--- src/rtl/seg_pkg.sv ---
// Seven-segment glyph constants for the multiplexed hex display.
package seg_pkg;

   localparam logic [6:0] SEG_BLANK = 7'h7F;

   // Active-low {g,f,e,d,c,b,a}; entry n holds the glyph for hex digit n
   localparam logic [15:0][6:0] GLYPH_TAB = {
      7'h0E, 7'h06, 7'h21, 7'h46, 7'h03, 7'h08, 7'h10, 7'h00,
      7'h78, 7'h02, 7'h12, 7'h19, 7'h30, 7'h24, 7'h79, 7'h40
   };

   function automatic logic [6:0] hex_glyph(input logic [3:0] nib);
      return GLYPH_TAB[nib];
   endfunction

endpackage

--- src/rtl/seg_scan_mux_if.sv ---
// Button, channel data and display signals of the scanned display.
interface seg_scan_mux_if #(
   parameter int unsigned NUM_CH     = 4,
   parameter int unsigned NUM_DIGITS = 8
);
   localparam int unsigned CW = ($clog2(NUM_CH) > 1) ? $clog2(NUM_CH) : 1;

   logic                    btn;
   logic [NUM_CH*32-1:0]    ch_data;
   logic [CW-1:0]           ch_sel;
   logic [6:0]              seg;
   logic [NUM_DIGITS-1:0]   an;
   logic                    dp;

   modport master (output btn, output ch_data,
                   input  ch_sel, input seg, input an, input dp);
   modport slave  (input  btn, input ch_data,
                   output ch_sel, output seg, output an, output dp);
endinterface

--- src/rtl/btn_debounce.sv ---
// Synchronises a raw pushbutton, debounces it and flags accepted rising edges.
module btn_debounce #(
   parameter int unsigned DB_CYCLES = 1000000
) (
   input  logic clk,
   input  logic rst,
   input  logic btn,
   output logic level,
   output logic rise_pulse
);
   localparam int unsigned CNTW = $clog2(DB_CYCLES);

   logic            sync1_q, sync1_d;
   logic            sync2_q, sync2_d;
   logic            level_q, level_d;
   logic            rise_q,  rise_d;
   logic [CNTW-1:0] cnt_q,   cnt_d;

   // Any sample agreeing with the accepted level restarts the count
   always_comb begin : db_next
      sync1_d = btn;
      sync2_d = sync1_q;
      level_d = level_q;
      cnt_d   = '0;
      if (sync2_q != level_q) begin
         if (cnt_q == CNTW'(DB_CYCLES - 1)) begin
            level_d = sync2_q;
         end else begin
            cnt_d = cnt_q + CNTW'(1);
         end
      end
      rise_d = level_d & ~level_q;
   end

   always_ff @(posedge clk or posedge rst) begin : db_regs
      if (rst) begin
         sync1_q <= 1'b0;
         sync2_q <= 1'b0;
         level_q <= 1'b0;
         rise_q  <= 1'b0;
         cnt_q   <= '0;
      end else begin
         sync1_q <= sync1_d;
         sync2_q <= sync2_d;
         level_q <= level_d;
         rise_q  <= rise_d;
         cnt_q   <= cnt_d;
      end
   end

   assign level      = level_q;
   assign rise_pulse = rise_q;

endmodule

--- src/rtl/seg_scan_mux.sv ---
// Channel-selectable 32-bit hex value shown on a scanned seven-segment display.
module seg_scan_mux
   import seg_pkg::*;
#(
   parameter int unsigned NUM_CH     = 4,
   parameter int unsigned NUM_DIGITS = 8,
   parameter int unsigned SCAN_DIV   = 100000,
   parameter int unsigned DB_CYCLES  = 1000000,
   parameter int unsigned BLANK_LZ   = 1
) (
   input  logic          clk,
   input  logic          rst,
   seg_scan_mux_if.slave bus
);
   localparam int unsigned CW = ($clog2(NUM_CH) > 1) ? $clog2(NUM_CH) : 1;
   localparam int unsigned DW = ($clog2(NUM_DIGITS) > 1) ? $clog2(NUM_DIGITS) : 1;
   localparam int unsigned TW = ($clog2(SCAN_DIV) > 1) ? $clog2(SCAN_DIV) : 1;

   logic                  btn_level, btn_rise, adv;
   logic [CW-1:0]         ch_sel_q, ch_sel_d;
   logic [TW-1:0]         tick_q, tick_d;
   logic [DW-1:0]         dig_q, dig_d;
   logic [31:0]           disp_q, disp_d;
   logic                  load_q, load_d;
   logic [6:0]            seg_q, seg_d;
   logic [NUM_DIGITS-1:0] an_q, an_d;
   logic                  dp_q, dp_d;

   logic [31:0]           ch_word [NUM_CH];
   logic [3:0]            nib [NUM_DIGITS];
   logic [NUM_DIGITS-1:0] lz_zero;
   logic                  all_zero;
   logic                  blank;

   btn_debounce #(.DB_CYCLES(DB_CYCLES)) u_db (
      .clk        (clk),
      .rst        (rst),
      .btn        (bus.btn),
      .level      (btn_level),
      .rise_pulse (btn_rise)
   );

   // The rise pulse always coincides with the newly accepted high level
   assign adv = btn_rise & btn_level;

   // lz_zero[i]: nibbles i..NUM_DIGITS-1 of the frame are all zero
   always_comb begin : unpack
      for (int k = 0; k < int'(NUM_CH); k++) begin
         ch_word[k] = bus.ch_data[32*k +: 32];
      end
      all_zero = 1'b1;
      lz_zero  = '0;
      for (int i = int'(NUM_DIGITS) - 1; i >= 0; i--) begin
         nib[i]     = disp_q[4*i +: 4];
         all_zero   = all_zero & (nib[i] == 4'h0);
         lz_zero[i] = all_zero;
      end
   end

   // Post-reset load first, then channel change, then the slot timer
   always_comb begin : scan_next
      ch_sel_d = ch_sel_q;
      tick_d   = tick_q + TW'(1);
      dig_d    = dig_q;
      disp_d   = disp_q;
      load_d   = 1'b0;
      if (load_q) begin
         tick_d = '0;
         dig_d  = '0;
         disp_d = ch_word[ch_sel_q];
      end else if (adv) begin
         ch_sel_d = (ch_sel_q == CW'(NUM_CH - 1)) ? '0 : ch_sel_q + CW'(1);
         tick_d   = '0;
         dig_d    = '0;
         disp_d   = ch_word[ch_sel_d];
      end else if (tick_q == TW'(SCAN_DIV - 1)) begin
         tick_d = '0;
         dig_d  = (dig_q == DW'(NUM_DIGITS - 1)) ? '0 : dig_q + DW'(1);
         if (dig_d == '0) begin
            disp_d = ch_word[ch_sel_q];
         end
      end
   end

   always_comb begin : disp_decode
      blank = (BLANK_LZ != 0) && (dig_q != '0) && lz_zero[dig_q];
      seg_d = blank ? SEG_BLANK : hex_glyph(nib[dig_q]);
      an_d  = blank ? '1 : ~(NUM_DIGITS'(1) << dig_q);
      dp_d  = !((32'(ch_sel_q) < NUM_DIGITS) && (32'(dig_q) == 32'(ch_sel_q)));
   end

   always_ff @(posedge clk or posedge rst) begin : regs
      if (rst) begin
         ch_sel_q <= '0;
         tick_q   <= '0;
         dig_q    <= '0;
         disp_q   <= '0;
         load_q   <= 1'b1;
         seg_q    <= SEG_BLANK;
         an_q     <= '1;
         dp_q     <= 1'b1;
      end else begin
         ch_sel_q <= ch_sel_d;
         tick_q   <= tick_d;
         dig_q    <= dig_d;
         disp_q   <= disp_d;
         load_q   <= load_d;
         seg_q    <= seg_d;
         an_q     <= an_d;
         dp_q     <= dp_d;
      end
   end

   assign bus.ch_sel = ch_sel_q;
   assign bus.seg    = seg_q;
   assign bus.an     = an_q;
   assign bus.dp     = dp_q;

endmodule

--- src/flat_wrapper.sv ---
// flat-port wrapper written by rule: the top's interface ports become plain ports
module seg_scan_mux_flat import seg_pkg::*;
#(
   parameter int unsigned NUM_CH     = 4,
   parameter int unsigned NUM_DIGITS = 8,
   parameter int unsigned SCAN_DIV   = 100000,
   parameter int unsigned DB_CYCLES  = 1000000,
   parameter int unsigned BLANK_LZ   = 1
)
  (clk, rst, bus_btn, bus_ch_data, bus_ch_sel, bus_seg, bus_an, bus_dp);
  seg_scan_mux_if #(.NUM_CH(NUM_CH), .NUM_DIGITS(NUM_DIGITS)) bus_i ();
  input  logic clk;
  input  logic rst;
  input wire logic [$bits(bus_i.btn)-1:0] bus_btn;
  input wire logic [$bits(bus_i.ch_data)-1:0] bus_ch_data;
  output wire logic [$bits(bus_i.ch_sel)-1:0] bus_ch_sel;
  output wire logic [$bits(bus_i.seg)-1:0] bus_seg;
  output wire logic [$bits(bus_i.an)-1:0] bus_an;
  output wire logic [$bits(bus_i.dp)-1:0] bus_dp;
  assign bus_i.btn = bus_btn;
  assign bus_i.ch_data = bus_ch_data;
  assign bus_ch_sel = bus_i.ch_sel;
  assign bus_seg = bus_i.seg;
  assign bus_an = bus_i.an;
  assign bus_dp = bus_i.dp;
  seg_scan_mux #(.NUM_CH(NUM_CH), .NUM_DIGITS(NUM_DIGITS), .SCAN_DIV(SCAN_DIV), .DB_CYCLES(DB_CYCLES), .BLANK_LZ(BLANK_LZ)) u_core (.clk(clk), .rst(rst), .bus(bus_i));
endmodule
--- config.mk ---
export PLATFORM = asap7
export DESIGN_NAME = seg_scan_mux_flat
export DESIGN_NICKNAME = d
export VERILOG_FILES = /design/src/rtl/seg_pkg.sv /design/src/rtl/seg_scan_mux_if.sv /design/src/rtl/btn_debounce.sv /design/src/rtl/seg_scan_mux.sv /design/src/flat_wrapper.sv
export SDC_FILE = /design/constraint.sdc
export NUM_CORES = 1
export LEC_CHECK = 0
export BUFFER_PORTS_ARGS = -buffer_cell BUFx2_ASAP7_75t_R
export CORE_MARGIN = 3
export CORE_UTILIZATION = 60
export CORNER = BC
export DETAILED_ROUTE_END_ITERATION = 12
export PLACE_DENSITY = 0.87
export SETUP_SLACK_MARGIN = 20.0
export SLEW_MARGIN = 0
export SYNTH_ARGS = -nofsm -noshare
export SYNTH_HDL_FRONTEND = slang
export SYNTH_SLANG_ARGS = --single-unit
--- constraint.sdc ---
# times in ps, capacitances in fF
create_clock -name clk -period 589 [get_ports clk]
set_input_delay 117.8 -clock clk [delete_from_list [all_inputs] [get_ports clk]]
set_output_delay 117.8 -clock clk [all_outputs]
set_load 5 [all_outputs]
After elaboration in Yosys (flattened, before gate mapping)
Memories as Yosys holds them, arrays and structs flattened.
Index checks and enable logic that the tools add are counted.
{"block": "op_classes", "n_lt_le_gt_ge": 5, "bitwise": 15, "n_addsub": 4, "shift": 1, "n_reduce_logical": 16, "eq_ne": 6, "mux": 30}
{"cell": "32-bit 2-to-1 mux", "n": 8}
{"cell": "32-bit binary-select mux with 2-bit select", "n": 2}
{"cell": "17-bit 2-to-1 mux", "n": 3}
{"cell": "20-bit 2-to-1 mux", "n": 2}
{"cell": "4-bit zero test", "n": 8}
{"cell": "20-bit by 1-bit adder with 20-bit output, second input constant", "n": 1}
{"cell": "20-bit equality test, second input constant", "n": 1}
{"cell": "17-bit by 1-bit adder with 17-bit output, second input constant", "n": 1}
{"cell": "17-bit equality test, second input constant", "n": 1}
{"cell": "7-bit 2-to-1 mux", "n": 2}
{"cell": "4-bit binary-select mux with 3-bit select", "n": 1}
{"cell": "3-bit 2-to-1 mux", "n": 4}
{"cell": "1-bit AND", "n": 9}
{"cell": "3-bit nonzero test", "n": 3}
{"cell": "4-bit 2-to-1 mux", "n": 2}
{"cell": "8-bit 2-to-1 mux", "n": 1}
{"cell": "8-bit inverter", "n": 1}
{"cell": "1-bit by 3-bit left shift with 8-bit output, first input constant", "n": 1}
{"cell": "3-bit greater-or-equal comparator, second input constant", "n": 2}
{"cell": "2-bit inverter with 3-bit output", "n": 2}
{"cell": "4-bit by 5-bit < comparator with 1-bit output, second input constant", "n": 1}
{"cell": "4-bit greater-or-equal comparator, second input constant", "n": 1}
{"cell": "3-bit by 4-bit < comparator with 1-bit output, second input constant", "n": 1}
{"cell": "3-bit inverter with 4-bit output", "n": 1}
{"cell": "14 further kinds", "n": 18}
{"block": "totals", "inputBits": 131, "register_bits": 95, "mem_bits_ro": 112, "n_memories": 1}
{"memory": "(name not given)", "words": 16, "word_bits": 7, "rd": 1, "rd_clocked_by_memory_dff": 0, "wr": 0, "line_no": "seg_pkg.sv:13", "rtl": "return GLYPH_TAB[nib];"}

Logic depth before layout (Yosys ltp)
Gate-level depths: netlist (run 1).
{"block": "logic_depth", "depth_word": 12, "ltp_mapped": 9}

Cells and area by module
From an unflattened synthesis (run 1), not the netlist that was laid out.
{"block": "hier_totals", "hier_cells": 804, "hier_area_um2": 101.783}
{"mod": "seg_scan_mux", "area_each_um2": 82.712, "seq_area_each_um2": 26.915, "cells_each": 673, "n_inst": 1}
{"mod": "btn_debounce", "area_each_um2": 19.071, "seq_area_each_um2": 9.098, "cells_each": 131, "n_inst": 1}

Least setup slack after synthesis (run 1)
Ideal clock, no wire load.
{"block": "synth_path", "kind": "reg2reg", "start": "register u_core.tick_q[0]", "end": "register u_core.tick_q[16]", "period_less_slack_ps": 287.8, "path_buffers": 0, "path_slack_ps": 301.2, "arrival_time_ps": 273.2, "path_stages_with_launch": 8, "cell_sequence": "DFFASRHQNx1 OR5x1 OR3x2 OR3x2 OR5x1 OR4x2 XOR2x2 AND2x2"}
{"block": "synth_between", "elab_chain_len": 4, "word_cells_on_any_way": 5, "classes_between": "add/sub: 1; eq/ne: 1; mux: 3"}
{"element": "start, declared", "line_no": "seg_scan_mux.sv:21", "rtl": "logic [TW-1:0] tick_q, tick_d;"}
{"element": "start signal, assigned", "line_no": "seg_scan_mux.sv:104", "rtl": "tick_q <= tick_d;"}
{"element": "17-bit by 1-bit adder with 17-bit output / 17-bit equality test (equally long branches)", "line_no": "seg_scan_mux.sv:63, seg_scan_mux.sv:76"}
{"element": "17-bit 2-to-1 mux (*)", "line_no": "seg_scan_mux.sv:76", "rtl": "end else if (tick_q == TW'(SCAN_DIV - 1)) begin"}
{"element": "17-bit 2-to-1 mux (*)", "line_no": "seg_scan_mux.sv:71", "rtl": "end else if (adv) begin"}
{"element": "17-bit 2-to-1 mux (*)", "line_no": "seg_scan_mux.sv:67", "rtl": "if (load_q) begin"}
{"element": "via u_core.tick_d[16]", "line_no": "seg_scan_mux.sv:21"}
Mark *: on every way through the listed nets, which the timed path passes. The rest lies on a longest branch.
A chain may end at the register's enable or synchronous reset.

Worst setup path in the final report (run 1)
{"block": "layout_path", "start": "register u_core.tick_q[0]", "end": "register u_core.disp_q[23]"}
{"block": "layout_between", "elab_chain_len": 3}
{"element": "17-bit equality test", "line_no": "seg_scan_mux.sv:76"}
{"element": "3-bit nonzero test (no source line)"}
{"element": "2-bit AND reduction (no source line)"}
{"element": "end signal, assigned", "line_no": "seg_scan_mux.sv:106", "rtl": "disp_q <= disp_d;"}
{"element": "end, declared", "line_no": "seg_scan_mux.sv:23", "rtl": "logic [31:0] disp_q, disp_d;"}
No other way between the ends.

==> flow_metrics.env, run 1 <==
export IMPL_grt_total_usage_pct=7.38
export IMPL_drive_above_1_share_pct=40.7
export IMPL_syn_area_um2=95.9
export IMPL_cp_start_kind="register"
export IMPL_fin_skew_ps=5.00
export IMPL_ant_nets=0
export IMPL_wl_per_cell_um=2.01
export IMPL_grt_pass1_wl_mm=3.35
export IMPL_cp_top_family="simple AND/OR/NAND/NOR gates"
export IMPL_postCtsSetupBuffers=0
export IMPL_crit_fanout=46
export IMPL_drv_slew=0
export IMPL_hold_end="u_core.u_db.sync2_q$_DFF_PP0_"
export IMPL_area_delta_synth_final_pct=17.2
export IMPL_crit_type="reg -> reg"
export IMPL_outcome="finished, final reports clean"
export IMPL_wirelength_mm=2.14
export IMPL_fin_ws_ps=240
export IMPL_synth_compound_area_share_pct=23.6
export IMPL_grt_pass1_vias=6623
export IMPL_worstMarginPinSlew_ps=207
export IMPL_finalCritPeriodShare_pct=59.2
export IMPL_clkTransAtPathRegs_ps=23
export IMPL_grt_max_degree=76
export IMPL_ys_ff_latch=95
export IMPL_crit_path_max_incr_delay_ps=61
export IMPL_finalSetupViolCount=0
export IMPL_yosys_area_share_simple_pct=31.1
export IMPL_cts_htree_levels=3
export IMPL_drt_iter0_drc=256
export IMPL_diodes=0
export IMPL_fin_setup_tns_ps=0
export IMPL_required_ps=634
export IMPL_synth_comb_area_leader="simple AND/OR/NAND/NOR gates"
export IMPL_ys_seq_area_share_pct=37.5
export IMPL_holdBufCountCts=0
export IMPL_core_area_um2=153
export IMPL_dieArea_um2=348
export IMPL_slew_headroom_pct=35.2
export IMPL_ios=149
export IMPL_synth_area_leaders="DFFASRHQNx1 38%, AO21x1 14%, AND2x2 11%"
export IMPL_dp_slack_ps=252
export IMPL_yosys_area_top_type="DFFASRHQNx1"
export IMPL_async_flop_share_pct=100
export IMPL_synthTopCellsByCount="159 x AO21x1, 124 x AND2x2, 95 x DFFASRHQNx1"
export IMPL_vias_per_cell=6.92
export IMPL_synthAdderAreaFrac_pct=0.137
export IMPL_reg2reg_slack_ps=240
export IMPL_path_cells="OR5x1 > OR4x1 > OR3x1 > OAI21x1 > BUFx3 > NOR2x1 > AO21x1"
export IMPL_fin_nets=1097
export IMPL_initial_utilization_pct=62.8
export IMPL_fmax_ghz=2.87
export IMPL_drt_m2_wl_um=682
export IMPL_wl_m3_um=853
export IMPL_drcViolationCount=0
export IMPL_dieWidth_um=18.6
export IMPL_syn_avg_cell_area_um2=0.127
export IMPL_io_buffers=148
export IMPL_yosysMostFrequentCell="AO21x1"
export IMPL_first_pass_iters=4
export IMPL_p_leak_uw=0.0603
export IMPL_rr_worst_depth=7
export IMPL_path_buf_inv=1
export IMPL_grt_ovfl_total=0
export IMPL_wl_m4_um=441
export IMPL_endpoint_kind="register"
export IMPL_synth_top_flop_cell="DFFASRHQNx1"
export IMPL_synthXorXnorAreaFrac_pct=2.01
export IMPL_cpMaxStageDelayCell="BUFx3"
export IMPL_grt_setup_unrepaired="false"
export IMPL_ys_types=34
export IMPL_vias=7346
export IMPL_synthCells=758
export IMPL_r2r_start="u_core.tick_q[0]$_DFF_PP0_"
export IMPL_hold_violations=0
export IMPL_clock_sinks=95
export IMPL_dp_hpwl_mm=1.73
export IMPL_dieHeight_um=18.6
export IMPL_post_cts_resized=0
export IMPL_row_count=45
export IMPL_min_from="u_core.u_db.sync1_q$_DFF_PP0_"
export IMPL_post_route_min_period_ps=349
export IMPL_r2r_end="u_core.disp_q[23]$_DFFE_PP0P_"
export IMPL_hold_depth=1
export IMPL_clock_latency_ps=51
export IMPL_cp_arrival_ps=394
export IMPL_peakVddDrop_mv=1.46
export IMPL_hold_path_class="reg -> reg"
export IMPL_powerDensity_mw_per_mm2=4070
export IMPL_root_buffer="BUFx4"
export IMPL_yosys_warnings=1
export IMPL_synth_top_area_share_pct=37.5
export IMPL_gp_congestion=0.554
export IMPL_cts_max_path_buffers=2
export IMPL_cts_tree="built"
export IMPL_cts_buffers=9
export IMPL_maxCapViolCount=0
[placed cells by master (no fill, tap or decap), types with 2 or more instances in the layout]
cell,netlist,final
OA211x2,22,22
OR3x4,3,3
OA222x2,11,11
OR3x2,2,2
BUFx3,0,6
OAI21x1,6,6
OR4x1,5,5
AND5x1,3,3
NOR2x1,44,44
AO21x1,159,159
INVx1,36,34
AOI211x1,2,2
OR5x1,3,3
TIEHIx1,1,95
INVx2,0,2
OR2x2,33,33
AND4x1,9,9
INVx5,0,4
OA21x2,12,12
AOI21x1,3,3
OR3x1,23,23
AND3x1,47,47
AND2x2,124,124
NAND2x1,38,38
BUFx12,0,2
BUFx2,51,148
BUFx4,0,9
XNOR2x2,3,3
AOI22x1,2,2
XOR2x2,9,9
DFFASRHQNx1,95,95
AO221x1,5,5
[worst max-delay path by stage]
stage                          startpoint                       endpoint  depth (start not counted)
2_1_floorplan                         rst     u_core.bus.an[0]$_DFF_PP1_                          1
3_3_place_gp   u_core.tick_q[0]$_DFF_PP0_   u_core.disp_q[0]$_DFFE_PP0P_                          7
3_5_place_dp   u_core.tick_q[0]$_DFF_PP0_   u_core.disp_q[5]$_DFFE_PP0P_                          7
4_1_cts        u_core.tick_q[0]$_DFF_PP0_  u_core.disp_q[23]$_DFFE_PP0P_                          7
5_1_grt        u_core.tick_q[0]$_DFF_PP0_  u_core.disp_q[22]$_DFFE_PP0P_                          7
6_report       u_core.tick_q[0]$_DFF_PP0_  u_core.disp_q[23]$_DFFE_PP0P_                          7
[area by class of cell]
| cell class | count | area, µm² |
|---|---|---|
| Sequential cell | 95 | 36.0 |
| Inverter | 36 | 1.60 |
| Multi-Input combinational cell | 574 | 54.5 |
| Clock buffer | 11 | 1.39 |
| Timing Repair Buffer | 154 | 11.3 |
| Fill cell | 802 | 40.5 |
| Tap cell | 90 | 2.62 |
| Clock inverter | 5 | 0.729 |
| Tie cell | 96 | 4.20 |
[report_power, final]
part | internal [µW] | total [µW] | switching (µW)
Combinational | 63.2 | 114 | 51.0
Sequential | 177 | 188 | 11.3
Clock | 66.9 | 155 | 88.4
Total | 307 | 458 | 151
[flip-flops by register name, summed over array words and instances, names as in the netlist]
name and cells:
u_core.bus.an 8, u_core.bus.ch_sel 2, u_core.bus.dp 1, u_core.bus.seg 7, u_core.dig_q 3, u_core.disp_q 32, u_core.load_q 1, u_core.tick_q 17
u_core.u_db.cnt_q 20, u_core.u_db.level 1, u_core.u_db.rise_pulse 1, u_core.u_db.sync1_q 1, u_core.u_db.sync2_q 1
[through the flow]
| step | std cells | util [%] | power (µW) | area [µm²] | hold slack (ps) |
|---|---|---|---|---|---|
| floorplan | 852 | - | 278 | 100 | 30.8 |
| global placement | 1045 | 72.2 | 306 | 110 | 31.1 |
| detailed placement | 1045 | 72.2 | 307 | 110 | 31.6 |
| CTS | 1061 | 73.5 | 458 | 112 | 31.8 |
| global route | 1061 | 73.5 | 471 | 112 | 32.7 |
| finish | 1061 | 73.5 | 458 | 112 | 31.4 |
[cell families after synthesis]
| family | Yosys count |
|---|---|
| compound gates | 226 |
| xor+xnor | 12 |
| fa+ha+maj | 1 |
| buf+inv | 87 |
| flops | 95 |
| other cells | 2 |
| simple gates | 335 |
[metal layers]
| layer | up-vias | part of all wire (%) | GRT usage [%] |
|---|---|---|---|
| M2 | 3824 | 32 | 14.7 |
| M1 | 2934 | - | - |
| M7 | - | 0 | 0 |
| M3 | 500 | 40 | 11.9 |
| M6 | 0 | 0 | 0 |
| M4 | 86 | 21 | 6.54 |
| M5 | 2 | 7.5 | 3.82 |
Power figures use the tool's default switching activity.
==> run 2: changes to the inputs <==
Settings changed: CORE_UTILIZATION 60 to 51, PLACE_DENSITY 0.87 to 0.79.
Clock period 589 ps to 320 ps, I/O delays scaled along.
==> flow_metrics.env, run 2 (synthesis gave the netlist of run 1 again) <==
export IMPL_largest_reg_flops=32
export IMPL_rr_worst_depth=7
export IMPL_hold_path_class="in -> reg"
export IMPL_grt_max_degree=76
export IMPL_post_layout_nonfiller_instances=1073
export IMPL_dpl_instance_area_um2=111
export IMPL_post_route_min_period_ps=292
export IMPL_whs_ps=11.7
export IMPL_required_ps=358
export IMPL_drcViolationCount=0
export IMPL_core_area_um2=181
export IMPL_cp_start_kind="register"
export IMPL_wl_per_cell_um=2.02
export IMPL_dieArea_um2=389
export IMPL_fmax_ghz=3.43
export IMPL_crit_path_max_incr_delay_ps=53
export IMPL_cp_top_family="simple AND/OR/NAND/NOR gates"
export IMPL_gp_congestion=0.552
export IMPL_dpl_cell_count=1060
export IMPL_finish_instance_area_um2=113
export IMPL_row_count=49
export IMPL_cp_arrival_ps=330
export IMPL_grt_ovfl_total=0
export IMPL_seq_area_um2=36.0
export IMPL_fin_skew_ps=3.89
export IMPL_postCtsSetupBuffers=0
export IMPL_largest_register="u_core.disp_q"
export IMPL_clock_latency_ps=49
export IMPL_path_cells="OR5x1 > OR3x2 > OR3x2 > OR5x1 > OR4x2 > XOR2x2 > AND2x2"
export IMPL_drv_slew=0
export IMPL_cts_tree="built"
export IMPL_grt_total_usage_pct=6.67
export IMPL_r2r_end="u_core.tick_q[16]$_DFF_PP0_"
export IMPL_fin_nets=1104
export IMPL_r2r_start="u_core.tick_q[1]$_DFF_PP0_"
export IMPL_finalCritPeriodShare_pct=91.1
export IMPL_power_uw=820
export IMPL_cpMaxStageDelayCell="DFFASRHQNx1"
export IMPL_clkTransAtPathRegs_ps=20
export IMPL_ios=149
export IMPL_p_leak_uw=0.0612
export IMPL_dieHeight_um=19.7
export IMPL_drt_m2_wl_um=728
export IMPL_cts_max_path_buffers=2
export IMPL_cp_num_cells=7
export IMPL_maxCapViolCount=0
export IMPL_wirelength_mm=2.17
export IMPL_reg2reg_slack_ps=28
export IMPL_root_buffer="BUFx4"
export IMPL_endpoint_kind="register"
export IMPL_vias_per_cell=6.80
export IMPL_grt_pass1_wl_mm=3.37
export IMPL_crit_end="u_core.tick_q[16]$_DFF_PP0_"
export IMPL_drt_iter0_drc=245
export IMPL_peakVddDrop_mv=2.16
export IMPL_initial_utilization_pct=53.1
export IMPL_dp_hpwl_mm=1.75
export IMPL_cts_buffers=9
export IMPL_hold_violations=0
export IMPL_grt_pass1_vias=6626
export IMPL_outcome="finished, final reports clean"
export IMPL_diodes=0
export IMPL_wl_m3_um=858
export IMPL_layout_common_cells="159 x AO21x1, 149 x BUFx2, 124 x AND2x2, 95 x DFFASRHQNx1, 95 x TIEHIx1"
export IMPL_fillCellCount=1021
export IMPL_final_common_cell="AO21x1"
export IMPL_clock_sinks=95
export IMPL_first_pass_iters=4
export IMPL_powerDensity_mw_per_mm2=7260
export IMPL_crit_fanout=5
export IMPL_post_cts_resized=0
export IMPL_dieWidth_um=19.7
export IMPL_crit_type="reg -> reg"
export IMPL_ant_nets=0
export IMPL_drive_above_1_share_pct=40.9
export IMPL_multiInputGateArea_um2=54.5
export IMPL_reg_largest_list="u_core.disp_q (32), u_core.u_db.cnt_q (20), u_core.tick_q (17)"
export IMPL_slew_headroom_pct=62.2
export IMPL_grt_setup_unrepaired="false"
export IMPL_wl_m4_um=419
export IMPL_vias=7294
export IMPL_area_delta_synth_final_pct=17.7
export IMPL_cts_htree_levels=3
export IMPL_path_buf_inv=0
export IMPL_finalSetupViolCount=0
export IMPL_worstMarginPinSlew_ps=121
export IMPL_holdBufCountCts=0
export IMPL_io_buffers=148
export IMPL_crit_path_start="u_core.tick_q[1]$_DFF_PP0_"
export IMPL_fin_setup_tns_ps=0
-- run 2: cell count changes in the layout (fill, tap and decap cells not counted) --
cell,delta
BUFx3,+4
CKINVDCx5p33,-1
BUFx6f,+3
INVx5,-4
BUFx2,+1
BUFx8,+1
-- run 2: cell type report --
cell class	instances	share of cell area [%]
well taps	98	2.53
flip-flops and latches	95	31.9
tie cells	96	3.72
repair buffers	161	10.7
inverters	36	1.42
multi-input cells	574	48.3
clock buffers	13	1.45
-- run 2: worst reg2reg max path, stage delays in order, from the launching register on --
cell         delay, ps
DFFASRHQNx1         53
OR5x1               43
OR3x2               33
OR3x2               31
OR5x1               45
OR4x2               36
XOR2x2              25
AND2x2              14
-- run 2: through the flow --
stage	setup slack, ps	util [%]
floorplan	32.2	-
global placement	33.2	61.6
detailed placement	30.2	61.6
CTS	28.7	62.5
global route	23.1	62.5
finish	28.3	62.5
-- run 2: metal layers --
metal	vias to the layer above	track usage, %	share of wire [%]
M7	-	0	0
M1	2945	-	-
M5	0	3.63	7.5
M2	3787	13.7	34
M3	474	10.7	40
M6	0	0	0
M4	88	5.25	19
-- run 2: power breakdown --
| part | internal [µW] | total, µW | leakage [µW] | switching (µW) |
|---|---|---|---|---|
| Combinational | 118 | 212 | 0.0495 | 93.8 |
| Sequential | 326 | 346 | 0.0104 | 20.1 |
| Clock | 127 | 263 | 0.00134 | 135 |
| Total | 571 | 820 | 0.0612 | 249 |
-- run 2: how the worst min path moves through the flow --
| stage | cells after the start | to | start | slack (ps) |
|---|---|---|---|---|
| after floorplan | 1 | u_core.u_db.sync2_q$_DFF_PP0_ | u_core.u_db.sync1_q$_DFF_PP0_ | 31 |
| after global placement | 1 | u_core.u_db.sync2_q$_DFF_PP0_ | u_core.u_db.sync1_q$_DFF_PP0_ | 31 |
| after detailed placement | 1 | u_core.u_db.sync2_q$_DFF_PP0_ | u_core.u_db.sync1_q$_DFF_PP0_ | 32 |
| after CTS | 1 | u_core.u_db.sync1_q$_DFF_PP0_ | bus_btn | 10 |
| after global routing | 1 | u_core.u_db.sync1_q$_DFF_PP0_ | bus_btn | 9 |
| final | 1 | u_core.u_db.sync1_q$_DFF_PP0_ | bus_btn | 12 |
